[config.mk]
export PLATFORM = ihp-sg13g2
export DESIGN_NAME = decoder_scan_sequencer
export DESIGN_NICKNAME = d
export VERILOG_FILES = /design/src/rtl/decoder_scan_sequencer.sv
export SDC_FILE = /design/constraint.sdc
export NUM_CORES = 1
export LEC_CHECK = 0
export BUFFER_PORTS_ARGS = -buffer_cell sg13g2_buf_2
export CAP_MARGIN = 20
export CORE_MARGIN = 20
export CORE_UTILIZATION = 51
export CTS_CLUSTER_DIAMETER = 200
export DETAILED_ROUTE_END_ITERATION = 10
export PLACE_DENSITY = 0.76
export SYNTH_ARGS = -nofsm -noshare
export SYNTH_HDL_FRONTEND = slang
export SYNTH_SLANG_ARGS = --single-unit
[constraint.sdc]
create_clock -name clk -period 1.25 [get_ports clk]
set_input_delay 0 -clock clk [delete_from_list [all_inputs] [get_ports clk]]
set_output_delay 0 -clock clk [all_outputs]
set_load 0.02 [all_outputs]
[src/rtl/decoder_scan_sequencer.sv]
// Scan sequencer driving the {w,x,y,z} select code of decoder_4to16, free-running or per step.
// Define DECODER_SCAN_WRAP_EN to wrap to code 0 on completion instead of stopping in DONE.
module decoder_scan_sequencer #(
  parameter int unsigned DWELL     = 4,
  parameter int unsigned LAST_CODE = 15
) (
  input  logic       clk,
  input  logic       rst,
  input  logic       start,
  input  logic       abort,
  input  logic       step_mode,
  input  logic       step,
  output logic       w,
  output logic       x,
  output logic       y,
  output logic       z,
  output logic       active,
  output logic       code_adv,
  output logic       done,
  output logic [3:0] pass_cnt
);

  localparam logic [7:0] DwellLast = 8'(DWELL - 1);
  localparam logic [3:0] LastCode  = 4'(LAST_CODE);

  typedef enum logic [1:0] {StIdle, StRun, StStep, StDone} state_e;

  state_e     state_q, state_d;
  logic [3:0] code_q, code_d;
  logic [7:0] dwell_q, dwell_d;
  logic [3:0] pass_q, pass_d;
  logic       active_q, active_d;
  logic       code_adv_q, code_adv_d;
  logic       done_q, done_d;
  logic       complete;

  always_comb begin
    state_d    = state_q;
    code_d     = code_q;
    dwell_d    = dwell_q;
    pass_d     = pass_q;
    code_adv_d = 1'b0;
    done_d     = 1'b0;
    complete   = 1'b0;

    if (abort) begin
      state_d = StIdle;
      code_d  = '0;
      dwell_d = '0;
    end else begin
      unique case (state_q)
        StIdle, StDone: begin
          if (start) begin
            state_d    = step_mode ? StStep : StRun;
            code_d     = '0;
            dwell_d    = '0;
            code_adv_d = 1'b1;
          end
        end
        StRun: begin
          if (dwell_q == DwellLast) begin
            dwell_d = '0;
            if (code_q != LastCode) begin
              code_d     = code_q + 4'd1;
              code_adv_d = 1'b1;
            end else begin
              complete = 1'b1;
            end
          end else begin
            dwell_d = dwell_q + 8'd1;
          end
        end
        StStep: begin
          if (step) begin
            if (code_q != LastCode) begin
              code_d     = code_q + 4'd1;
              code_adv_d = 1'b1;
            end else begin
              complete = 1'b1;
            end
          end
        end
        default: state_d = StIdle;
      endcase
    end

    if (complete) begin
      done_d = 1'b1;
      pass_d = (pass_q == 4'hf) ? pass_q : pass_q + 4'd1;
`ifdef DECODER_SCAN_WRAP_EN
      code_d     = '0;
      code_adv_d = 1'b1;
`else
      state_d = StDone;
`endif
    end

    // Registered from the next state so active lines up with the code it qualifies.
    active_d = (state_d == StRun) || (state_d == StStep);
  end

  always_ff @(posedge clk) begin
    if (rst) begin
      state_q    <= StIdle;
      code_q     <= '0;
      dwell_q    <= '0;
      pass_q     <= '0;
      active_q   <= 1'b0;
      code_adv_q <= 1'b0;
      done_q     <= 1'b0;
    end else begin
      state_q    <= state_d;
      code_q     <= code_d;
      dwell_q    <= dwell_d;
      pass_q     <= pass_d;
      active_q   <= active_d;
      code_adv_q <= code_adv_d;
      done_q     <= done_d;
    end
  end

  assign {w, x, y, z} = code_q;
  assign active       = active_q;
  assign code_adv     = code_adv_q;
  assign done         = done_q;
  assign pass_cnt     = pass_q;

endmodule

-- Yosys cells after proc, flatten, opt, wreduce, memory -nomap -nowiden
Cells that the tools add are included.
- register bits: 21
- output and inout bits: 11
- bits of input ports: 6
- logic and storage cells: 54
- $add $sub $neg: 3
- multiplexer cells: 24
- reduce and logical (&&, ||, !) cells: 8
- equal/unequal tests: 11
- bitwise logic cells: 1
- operators with widths (cell ; number):
    2-to-1 mux 4 bit ; 4
    2-to-1 mux 8 bit ; 2
    case mux 8 bit (2 select lines) ; 1
    case mux 4 bit (3 select lines) ; 1
    2-to-1 mux 2 bit ; 5
    2-to-1 mux 1 bit ; 9
    adder 4 x 1 -> 4 bit, second input constant ; 2
    adder 8 x 1 -> 8 bit, second input constant ; 1
    equality test 8 x 2 -> 1 bit, second input constant ; 1
    equality test 2 bit, second input constant ; 3
    inequality test 2 bit, second input constant ; 3
    equality test 2 x 1 -> 1 bit, second input constant ; 2
    equality test 4 bit, second input constant ; 1
    inequality test 4 bit, second input constant ; 1
    AND reduction 2 bit ; 2
    OR reduction 2 bit ; 2
    case mux 1 bit (3 select lines) ; 1
    AND reduction 3 bit ; 1
    zero test 2 bit ; 1
    case mux 1 bit (2 select lines) ; 1
    nonzero test 2 bit ; 1
    logical OR 1 bit ; 1
    NOT 1 bit ; 1

-- Logic depth before layout (Yosys ltp)
Gate-level depths: netlist (run 1).
- depth in word-level cells: 8
- gate-level depth with buffers: 6
- depth with buffers taken out: 5

-- Worst setup path before layout (run 1)
OpenSTA, ideal clock, no wires.
- kind: flip-flop to flip-flop
- start point: register state_q[0]
- end point: register pass_q[2], in the netlist pass_cnt[2]
- buffers on the path: 1
- clock period less this slack: 1.225 ns
- stages on the path, launching flop included: 7
- setup slack: 0.025 ns
- required time: 1.111 ns
- library setup time: 0.139 ns
- arrival: 1.086 ns
- cells stage by stage: dfrbpq_1 -> buf_16 -> xor2_1 -> nand4_1 -> a21o_1 -> or2_1 -> a221oi_1
- longest elaborated chain between the ends: 4
- elaborated cells on any way between the ends: 5
- those cells by class: eq/ne (2); mux (2); reduce/logical (1)
- ends and longest elaborated chain (what ; RTL line ; source):
    from (decl) ; 28 ; state_e state_q, state_d;
    from (signal assigned) ; 104 ; state_q <= StIdle;
    from (signal assigned) ; 112 ; state_q <= state_d;
    equality test 2 bit / equality test 2 x 1 -> 1 bit (equally long branches) ; 51 ; unique case (state_q)
    case mux 1 bit (2 select lines) * ; 51 ;
    2-to-1 mux 1 bit * ; 46 ; if (abort) begin
    AND reduction 2 bit (no line) * ; -- ;
    to (signal assigned) ; 115 ; pass_q <= pass_d;
    to (decl) ; 31 ; logic [3:0] pass_q, pass_d;
Mark *: on every way between the ends. The rest lies on a longest branch, timed or not.
A chain may end at the register's enable or synchronous reset.

-- Final worst setup path (run 1)
- start point: register dwell_q[6]
- end point: register pass_q[2], in the netlist pass_cnt[2]
- longest elaborated chain between the ends: 5
- ends and longest elaborated chain (what ; RTL line ; source):
    from (decl) ; 30 ; logic [7:0] dwell_q, dwell_d;
    from (signal assigned) ; 114 ; dwell_q <= dwell_d;
    equality test 8 x 2 -> 1 bit ; 61 ; if (dwell_q == DwellLast) begin
    2-to-1 mux 1 bit ; 61 ;
    case mux 1 bit (2 select lines) ; 51 ;
    2-to-1 mux 1 bit ; 46 ;
    AND reduction 2 bit (no line) ; -- ;
Every way passes these cells.

==> metrics.txt, run 1 <==
# TYPE chip_impl_metric gauge
chip_impl_info{name="reg2reg_to",value="pass_cnt[2]$_SDFFE_PP0P_"} 1
chip_impl_metric{name="power_leakage",unit="nW"} 89.0
chip_impl_metric{name="ys_ff_latch",unit=""} 21
chip_impl_metric{name="pwr-share-seq",unit="%"} 73.8
chip_impl_metric{name="synthCells",unit=""} 138
chip_impl_info{name="regToRegStartpoint",value="dwell_q[6]$_SDFFE_PP0P_"} 1
chip_impl_metric{name="number_of_antenna_violations_at_the_first_check_in_global_routing",unit=""} 0
chip_impl_metric{name="combinationalPowerShare",unit="%"} 7.3
chip_impl_info{name="status",value="completed"} 1
chip_impl_metric{name="post_layout_nonfiller_instances",unit=""} 196
chip_impl_info{name="min_path_type",value="in2reg"} 1
chip_impl_metric{name="clkSinkCount",unit=""} 21
chip_impl_metric{name="grt_pass1_wl",unit="microns"} 6500
chip_impl_metric{name="design.core.area",unit="sq um"} 3920
chip_impl_metric{name="antenna-diode-count",unit=""} 0
chip_impl_info{name="cts_tree",value="built"} 1
chip_impl_info{name="final_common_cell",value="sg13g2_buf_2"} 1
chip_impl_metric{name="min_path_cells",unit=""} 3
chip_impl_metric{name="tritoncts.num_buffers",unit=""} 5
chip_impl_metric{name="post_synthesis_cell_type_count",unit=""} 27
chip_impl_metric{name="maxClockFrequency",unit="MHz"} 848
chip_impl_metric{name="r2r_setup_slack",unit="ns"} 0.07
chip_impl_metric{name="routed_length_per_instance",unit="microns"} 20.4
chip_impl_metric{name="die_w",unit="microns"} 105
chip_impl_metric{name="io_pins",unit=""} 17
chip_impl_metric{name="ant_nets_after_route",unit=""} 0
chip_impl_metric{name="syn_avg_cell_area",unit="sq um"} 15.6
chip_impl_metric{name="flow.area_growth_from_synthesis",unit="%"} 20.8
chip_impl_metric{name="power.switching",unit="W"} 0.000208
chip_impl_metric{name="final_critical_path_setup_slack",unit="ns"} 0.0711
chip_impl_metric{name="post_synth_instance_area",unit="sq um"} 2160
chip_impl_metric{name="place.detailed.instances",unit=""} 184
chip_impl_metric{name="total_power",unit="W"} 0.00124
chip_impl_metric{name="drtIter0Drc",unit=""} 62
chip_impl_metric{name="worst_skew_pair.late_latency",unit="ns"} 0.20
chip_impl_info{name="clock_tree_root",value="sg13g2_buf_2"} 1
chip_impl_info{name="layout.cells.most_common_list",value="sg13g2_buf_2, sg13g2_tiehi, sg13g2_dfrbpq_1, sg13g2_a21oi_1, sg13g2_buf_1"} 1
chip_impl_metric{name="drv_fanout",unit=""} 0
chip_impl_metric{name="skew",unit="ns"} 0.00825
chip_impl_metric{name="cp.required",unit="ns"} 1.30
chip_impl_metric{name="path_max_fanout",unit=""} 2
chip_impl_info{name="worst_setup_path_end_kind",value="flip-flop"} 1
chip_impl_metric{name="detailroute.via_count",unit=""} 1138
chip_impl_metric{name="tapCellCount",unit=""} 0
chip_impl_metric{name="number_of_global_route_vias_before_repair",unit=""} 1122
chip_impl_metric{name="max_slew_margin",unit="%"} 88.5
chip_impl_metric{name="cap_viol_max_count",unit=""} 0
chip_impl_metric{name="dieHeight",unit="microns"} 105
chip_impl_metric{name="drc_errors",unit=""} 0
chip_impl_metric{name="detailedRoute.firstPassIterationCount",unit=""} 4
chip_impl_metric{name="timing_worst_slew_pin_value",unit="ns"} 0.290
chip_impl_metric{name="dp.final_hpwl",unit="microns"} 3040
chip_impl_metric{name="total_die_area",unit="sq um"} 11000
chip_impl_metric{name="ctsHoldBuffers",unit=""} 0
chip_impl_metric{name="port-buffer-count",unit=""} 16
chip_impl_metric{name="start_util",unit="%"} 55.0
chip_impl_info{name="timing.hold.worst.start",value="abort"} 1
chip_impl_metric{name="post-route-min-period",unit="ns"} 1.18
chip_impl_metric{name="max-vdd-ir-drop",unit="mV"} 5.86
chip_impl_metric{name="min_period_over_period",unit="%"} 94.3
chip_impl_info{name="ys.flop_type",value="sg13g2_dfrbpq_1"} 1
chip_impl_metric{name="synth.yosys.seq_area_share",unit="%"} 47.7
chip_impl_metric{name="grt_max_degree",unit=""} 9
chip_impl_metric{name="rr_worst_depth",unit=""} 6
chip_impl_metric{name="share_of_final_layout_standard_cells_stronger_than_drive_strength_1",unit="%"} 15.8
chip_impl_metric{name="sum_of_overflow_across_all_layers_after_global_routing",unit=""} 0
chip_impl_metric{name="clock_path_buffers",unit=""} 2
chip_impl_metric{name="place_congestion",unit=""} 0.491
chip_impl_metric{name="floorplan.rows",unit=""} 16
chip_impl_metric{name="synthDominantCellAreaShare",unit="%"} 47.7
chip_impl_metric{name="detail_route.vias_per_cell",unit=""} 5.81
chip_impl_metric{name="critical_path_arrival",unit="ns"} 1.23
chip_impl_metric{name="cts.htree.levels",unit=""} 2
chip_impl_info{name="top_area_cells_in_the_synthesized_netlist",value="sg13g2_dfrbpq_1, sg13g2_a21oi_1, sg13g2_nor2_1"} 1
chip_impl_metric{name="fillers",unit=""} 220
chip_impl_metric{name="report.final.hold_viol_count",unit=""} 0
chip_impl_metric{name="cellInternalPower",unit="W"} 0.00103
chip_impl_metric{name="switching_share",unit="%"} 16.7
chip_impl_metric{name="timing.final.setup_violations",unit=""} 0
chip_impl_info{name="synthDominantAreaCellType",value="sg13g2_dfrbpq_1"} 1
chip_impl_metric{name="cts.clk_slew.worst_paths",unit="ns"} 0.07
chip_impl_info{name="hold_end",value="state_q[1]$_SDFF_PP0_"} 1
chip_impl_metric{name="final_core_util",unit="%"} 66.4
chip_impl_metric{name="pwr-share-clk",unit="%"} 18.9
chip_impl_metric{name="drt-total-wl",unit="microns"} 4010
chip_impl_info{name="crit_type",value="reg2reg"} 1
chip_impl_metric{name="final_nets",unit=""} 201
chip_impl_metric{name="p_per_area",unit="nW/um^2"} 476
chip_impl_metric{name="finalMaxSlewViolations",unit=""} 0
chip_impl_metric{name="ys.warnings.count",unit=""} 1
chip_impl_metric{name="placement.setup.worst_slack",unit="ns"} 0.0297
chip_impl_info{name="worstSetupStartpointType",value="flip-flop"} 1
chip_impl_metric{name="fin_worst_hold_slack",unit="ns"} 0.0584
chip_impl_metric{name="overall_global_routing_resource_usage",unit="%"} 5.37
## worst max path at each step
stage                                       start                  endpoint  slack, ns  depth (start not counted)
after global placement    dwell_q[6]$_SDFFE_PP0P_  pass_cnt[2]$_SDFFE_PP0P_       0.09                          5
after global routing      dwell_q[6]$_SDFFE_PP0P_  pass_cnt[2]$_SDFFE_PP0P_      -0.02                          6
final                     dwell_q[6]$_SDFFE_PP0P_  pass_cnt[2]$_SDFFE_PP0P_       0.07                          6
after floorplan             state_q[0]$_SDFF_PP0_  pass_cnt[2]$_SDFFE_PP0P_       0.03                          6
after detailed placement  dwell_q[6]$_SDFFE_PP0P_    code_q[1]$_SDFFE_PP0P_       0.03                          6
after CTS                 dwell_q[6]$_SDFFE_PP0P_    code_q[1]$_SDFFE_PP0P_      0.009                          6
## registers in the layout, summed over array words and instances (netlist names)
name / cells
active: 1
code_adv: 1
code_q: 4
done: 1
dwell_q: 8
pass_cnt: 4
state_q: 2
## final cells by class
type | count | area (sq um) | area share, %
flip-flops and latches | 21 | 1030 | 39.7
multi-input cells | 101 | 1020 | 39.0
repair buffers | 34 | 281 | 10.8
tie cells | 21 | 152 | 5.85
inverters | 11 | 59.9 | 2.30
clock buffers | 5 | 45.4 | 1.74
clock inverters | 3 | 16.3 | 0.627
## critical path: stages (launching register included)
cell and delay [ns]:
sg13g2_dfrbpq_1 0.21, sg13g2_nor4_2 0.18, sg13g2_nand4_1 0.14, sg13g2_buf_2 0.11, sg13g2_a21o_1 0.12, sg13g2_or2_1 0.11
sg13g2_a221oi_1 0.16
## what timing repair did
item,CTS,global route
setup endpoints to repair,1,9
hold endpoints to repair,0,0
resized for setup,0,6
cloned,0,0
setup buffers,0,4
pin swaps,1,3
## power by group through the flow
stage	logic (W)	registers, W	clock network, W
after detailed placement	0.0000825	0.000932	0
after CTS	0.0000830	0.000914	0.000246
after global placement	0.0000794	0.000932	0
after global routing	0.0000997	0.000912	0.000280
final	0.0000900	0.000915	0.000235
after floorplan	0.0000583	0.000932	0
## cell families after synthesis
| logic type | after synthesis | share of synthesized area (%) |
|---|---|---|
| other | 1 | 0.337 |
| buffers and inverters | 15 | 5.89 |
| DFF | 21 | 47.7 |
| muxes | 2 | 1.68 |
| and+or+nand+nor | 61 | 25.7 |
| xor gates and xnor gates | 3 | 2.02 |
| AOI/OAI and AO/OA | 35 | 16.7 |
## per-stage QoR
step                      TNS (ns)  instance area, sq um
after floorplan                  0                  2300
after global placement           0                  2480
after detailed placement         0                  2480
after CTS                        0                  2540
after global routing       -0.0260                  2600
final                            0                  2600
## metal layers
| metal | routed length (microns) | GRT usage (%) | vias to the layer above |
|---|---|---|---|
| Metal4 | 214 | 0.180 | 0 |
| Metal2 | 2080 | 14.0 | 501 |
| Metal1 | - | - | 591 |
| Metal5 | 0 | 0 | - |
| Metal3 | 1710 | 8.07 | 46 |
## cell usage after synthesis, types with 3 or more instances
cell type and number:
sg13g2_nand3b_1 4, sg13g2_or2_1 3, sg13g2_buf_1 3, sg13g2_nand2b_1 6
sg13g2_nor2_1 14, sg13g2_and2_1 6, sg13g2_a221oi_1 5, sg13g2_nand4_1 4
sg13g2_nand3_1 5, sg13g2_nand2_1 7, sg13g2_dfrbpq_1 21, sg13g2_o21ai_1 10
sg13g2_inv_1 11, sg13g2_a21oi_1 16, sg13g2_nor3_1 5
Power figures use the tool's default switching activity.
==> run 2: changes to the inputs <==
Clock period 1.25 ns to 1.05 ns, I/O delays scaled along.
==> metrics.txt, run 2 (synthesis gave the netlist of run 1 again) <==
# TYPE chip_impl_metric gauge
chip_impl_metric{name="detailedRoute.firstPassIterationCount",unit=""} 4
chip_impl_metric{name="antenna-diode-count",unit=""} 0
chip_impl_info{name="regToRegStartpoint",value="code_q[2]$_SDFFE_PP0P_"} 1
chip_impl_metric{name="dieHeight",unit="microns"} 105
chip_impl_metric{name="timing_worst_slew_pin_value",unit="ns"} 0.203
chip_impl_metric{name="tritoncts.num_buffers",unit=""} 5
chip_impl_metric{name="drtIter0Drc",unit=""} 103
chip_impl_metric{name="skew",unit="ns"} 0.0176
chip_impl_metric{name="flow.area_growth_from_synthesis",unit="%"} 35.7
chip_impl_metric{name="max-vdd-ir-drop",unit="mV"} 3.47
chip_impl_info{name="cts_tree",value="built"} 1
chip_impl_metric{name="cp.required",unit="ns"} 1.12
chip_impl_metric{name="ant_nets_after_route",unit=""} 0
chip_impl_metric{name="cap_viol_max_count",unit=""} 0
chip_impl_metric{name="place.detailed.instances",unit=""} 204
chip_impl_metric{name="number_of_antenna_violations_at_the_first_check_in_global_routing",unit=""} 0
chip_impl_info{name="min_path_type",value="in2reg"} 1
chip_impl_metric{name="io_pins",unit=""} 17
chip_impl_metric{name="path_max_fanout",unit=""} 6
chip_impl_info{name="crit_type",value="reg2reg"} 1
chip_impl_metric{name="final_core_util",unit="%"} 74.6
chip_impl_metric{name="dp.final_hpwl",unit="microns"} 3450
chip_impl_metric{name="global_route.usage.metal3",unit="%"} 8.24
chip_impl_info{name="rsz0062_at_grt",value="true"} 1
chip_impl_metric{name="finalMaxSlewViolations",unit=""} 0
chip_impl_info{name="status",value="finished with violations"} 1
chip_impl_metric{name="power_leakage",unit="nW"} 78.3
chip_impl_metric{name="post-route-min-period",unit="ns"} 1.14
chip_impl_metric{name="sum_of_overflow_across_all_layers_after_global_routing",unit=""} 0
chip_impl_metric{name="pwr-share-clk",unit="%"} 19.4
chip_impl_metric{name="grt_pass1_wl",unit="microns"} 7230
chip_impl_metric{name="drc_errors",unit=""} 0
chip_impl_metric{name="place_congestion",unit=""} 0.483
chip_impl_metric{name="max_slew_margin",unit="%"} 91.9
chip_impl_metric{name="routed_length_per_instance",unit="microns"} 21.3
chip_impl_metric{name="drt-total-wl",unit="microns"} 4810
chip_impl_metric{name="pwr-share-seq",unit="%"} 72.1
chip_impl_info{name="worst_path_max_delay_cell",value="sg13g2_dfrbpq_1"} 1
chip_impl_metric{name="ctsHoldBuffers",unit=""} 0
chip_impl_metric{name="cts.clk_slew.worst_paths",unit="ns"} 0.07
chip_impl_metric{name="cellInternalPower",unit="W"} 0.00124
chip_impl_metric{name="cts.htree.levels",unit=""} 2
chip_impl_metric{name="timing.critical_path.slowest_cell_delay",unit="ns"} 0.21
chip_impl_metric{name="report.final.hold_viol_count",unit=""} 0
chip_impl_metric{name="fillers",unit=""} 178
chip_impl_metric{name="grt.metal4_usage",unit="%"} 0
chip_impl_info{name="worstSetupStartpointType",value="flip-flop"} 1
chip_impl_metric{name="clkSinkCount",unit=""} 21
chip_impl_metric{name="overall_global_routing_resource_usage",unit="%"} 5.94
chip_impl_metric{name="combinationalPowerShare",unit="%"} 8.6
chip_impl_info{name="clock_tree_root",value="sg13g2_buf_2"} 1
chip_impl_metric{name="worst_skew_pair.late_latency",unit="ns"} 0.20
chip_impl_info{name="worst_setup_path_end_kind",value="flip-flop"} 1
chip_impl_metric{name="rr_worst_depth",unit=""} 6
chip_impl_info{name="timing.hold.worst.start",value="abort"} 1
chip_impl_metric{name="final_design_area_no_fill",unit="sq um"} 2920
chip_impl_info{name="gr-max-usage-layer",value="Metal2"} 1
chip_impl_metric{name="post_layout_nonfiller_instances",unit=""} 226
chip_impl_metric{name="largest_register_ffs",unit=""} 8
chip_impl_info{name="cp_cell_sequence",value="and3_1 -> nand4_1 -> buf_1 -> a21oi_2 -> nand4_1 -> a21oi_1"} 1
chip_impl_metric{name="timing.final.setup_violations",unit=""} 10
chip_impl_metric{name="maxClockFrequency",unit="MHz"} 879
chip_impl_metric{name="drv_fanout",unit=""} 0
chip_impl_metric{name="floorplan.rows",unit=""} 16
chip_impl_metric{name="die_w",unit="microns"} 105
chip_impl_info{name="top_register_by_number_of_flip_flops",value="dwell_q"} 1
chip_impl_metric{name="globalRoutemetal2Util",unit="%"} 16.7
chip_impl_metric{name="power.switching",unit="W"} 0.000270
chip_impl_metric{name="detailroute.via_count",unit=""} 1267
chip_impl_metric{name="total_die_area",unit="sq um"} 11000
chip_impl_metric{name="final_critical_path_setup_slack",unit="ns"} -0.0872
chip_impl_metric{name="switching_share",unit="%"} 17.9
chip_impl_info{name="hold_end",value="state_q[1]$_SDFF_PP0_"} 1
chip_impl_metric{name="r2r_setup_slack",unit="ns"} -0.09
chip_impl_info{name="cp_top_family",value="simple AND/OR/NAND/NOR gates"} 1
chip_impl_info{name="critPathMostFrequentCell",value="sg13g2_nand4_1"} 1
chip_impl_metric{name="design.core.area",unit="sq um"} 3920
chip_impl_metric{name="tapCellCount",unit=""} 0
chip_impl_metric{name="port-buffer-count",unit=""} 16
chip_impl_metric{name="critical_path_arrival",unit="ns"} 1.21
chip_impl_metric{name="detail_route.vias_per_cell",unit=""} 5.61
chip_impl_metric{name="placed_area",unit="sq um"} 2660
chip_impl_info{name="violations",value="negative setup slack"} 1
chip_impl_info{name="final_common_cell",value="sg13g2_buf_1"} 1
chip_impl_metric{name="min_path_cells",unit=""} 3
chip_impl_metric{name="min_period_over_period",unit="%"} 108
chip_impl_info{name="layout.cells.most_common_list",value="sg13g2_buf_1, sg13g2_buf_2, sg13g2_tiehi, sg13g2_dfrbpq_1, sg13g2_inv_1"} 1
chip_impl_metric{name="number_of_global_route_vias_before_repair",unit=""} 1197
chip_impl_metric{name="path_buf_inv",unit=""} 1
chip_impl_metric{name="final_nets",unit=""} 231
chip_impl_info{name="reg2reg_to",value="pass_cnt[3]$_SDFFE_PP0P_"} 1
chip_impl_metric{name="clock_path_buffers",unit=""} 2
chip_impl_metric{name="share_of_final_layout_standard_cells_stronger_than_drive_strength_1",unit="%"} 24.8
chip_impl_metric{name="grt_max_degree",unit=""} 9
chip_impl_metric{name="start_util",unit="%"} 55.0
chip_impl_metric{name="p_per_area",unit="nW/um^2"} 516
[run 2: per-layer routing]
metal,vias to the layer above,share of wire (%),routed length [microns]
Metal4,0,4.6,220
Metal5,-,0,0
Metal2,576,57,2760
Metal1,654,-,-
Metal3,37,38,1820
[run 2: power by group through the flow]
stage / registers (W) / logic [W] / clock network, W
after floorplan: 0.00111 / 0.0000695 / 0
after global placement: 0.00111 / 0.000106 / 0
after detailed placement: 0.00111 / 0.000111 / 0
after CTS: 0.00109 / 0.000117 / 0.000292
after global routing: 0.00109 / 0.000140 / 0.000321
final: 0.00109 / 0.000129 / 0.000292
[run 2: final cells by class]
class                      instances  area (sq um)  area share [%]
clock buffer                       5          45.4            1.55
clock inverter                     3          16.3           0.558
inverter                          11          59.9            2.05
multi-input combinational        101          1090            37.1
sequential                        21          1040            35.5
tie                               21           152            5.21
timing repair buffer              64           526            18.0
[run 2: worst max-delay path by stage]
stage,start,to,slack [ns],cells past startpoint
global placement,dwell_q[4]$_SDFFE_PP0P_,pass_cnt[2]$_SDFFE_PP0P_,-0.04,6
CTS,dwell_q[2]$_SDFFE_PP0P_,pass_cnt[3]$_SDFFE_PP0P_,-0.04,7
finish,code_q[2]$_SDFFE_PP0P_,pass_cnt[3]$_SDFFE_PP0P_,-0.09,6
detailed placement,dwell_q[4]$_SDFFE_PP0P_,pass_cnt[2]$_SDFFE_PP0P_,-0.08,6
floorplan,state_q[0]$_SDFF_PP0_,pass_cnt[2]$_SDFFE_PP0P_,-0.12,6
global route,code_q[2]$_SDFFE_PP0P_,pass_cnt[3]$_SDFFE_PP0P_,-0.16,6
[run 2: worst register-to-register path, delay by kind of cell (launching register included)]
kind / cells / stage delay (ns)
AO/OA/AOI/OAI: 2 / 0.21
AND/OR/NAND/NOR: 3 / 0.48
flip-flops: 1 / 0.21
buffers and inverters: 1 / 0.11
[run 2: through the flow]
stage	total power (W)	hold WS (ns)	setup WS [ns]	TNS, ns
detailed placement	0.00122	0.243	-0.0812	-0.375
CTS	0.00150	0.0619	-0.0431	-0.237
floorplan	0.00118	0.137	-0.125	-0.267
global route	0.00155	0.0814	-0.162	-1.25
global placement	0.00121	0.243	-0.0363	-0.0973
finish	0.00151	0.0896	-0.0872	-0.477
[run 2: repair_timing]
action | 4_1_cts | 5_1_grt
pin swaps | 6 | 11
setup buffers | 3 | 13
endpoints found under the setup margin | 11 | 21
gates resized for setup | 3 | 24
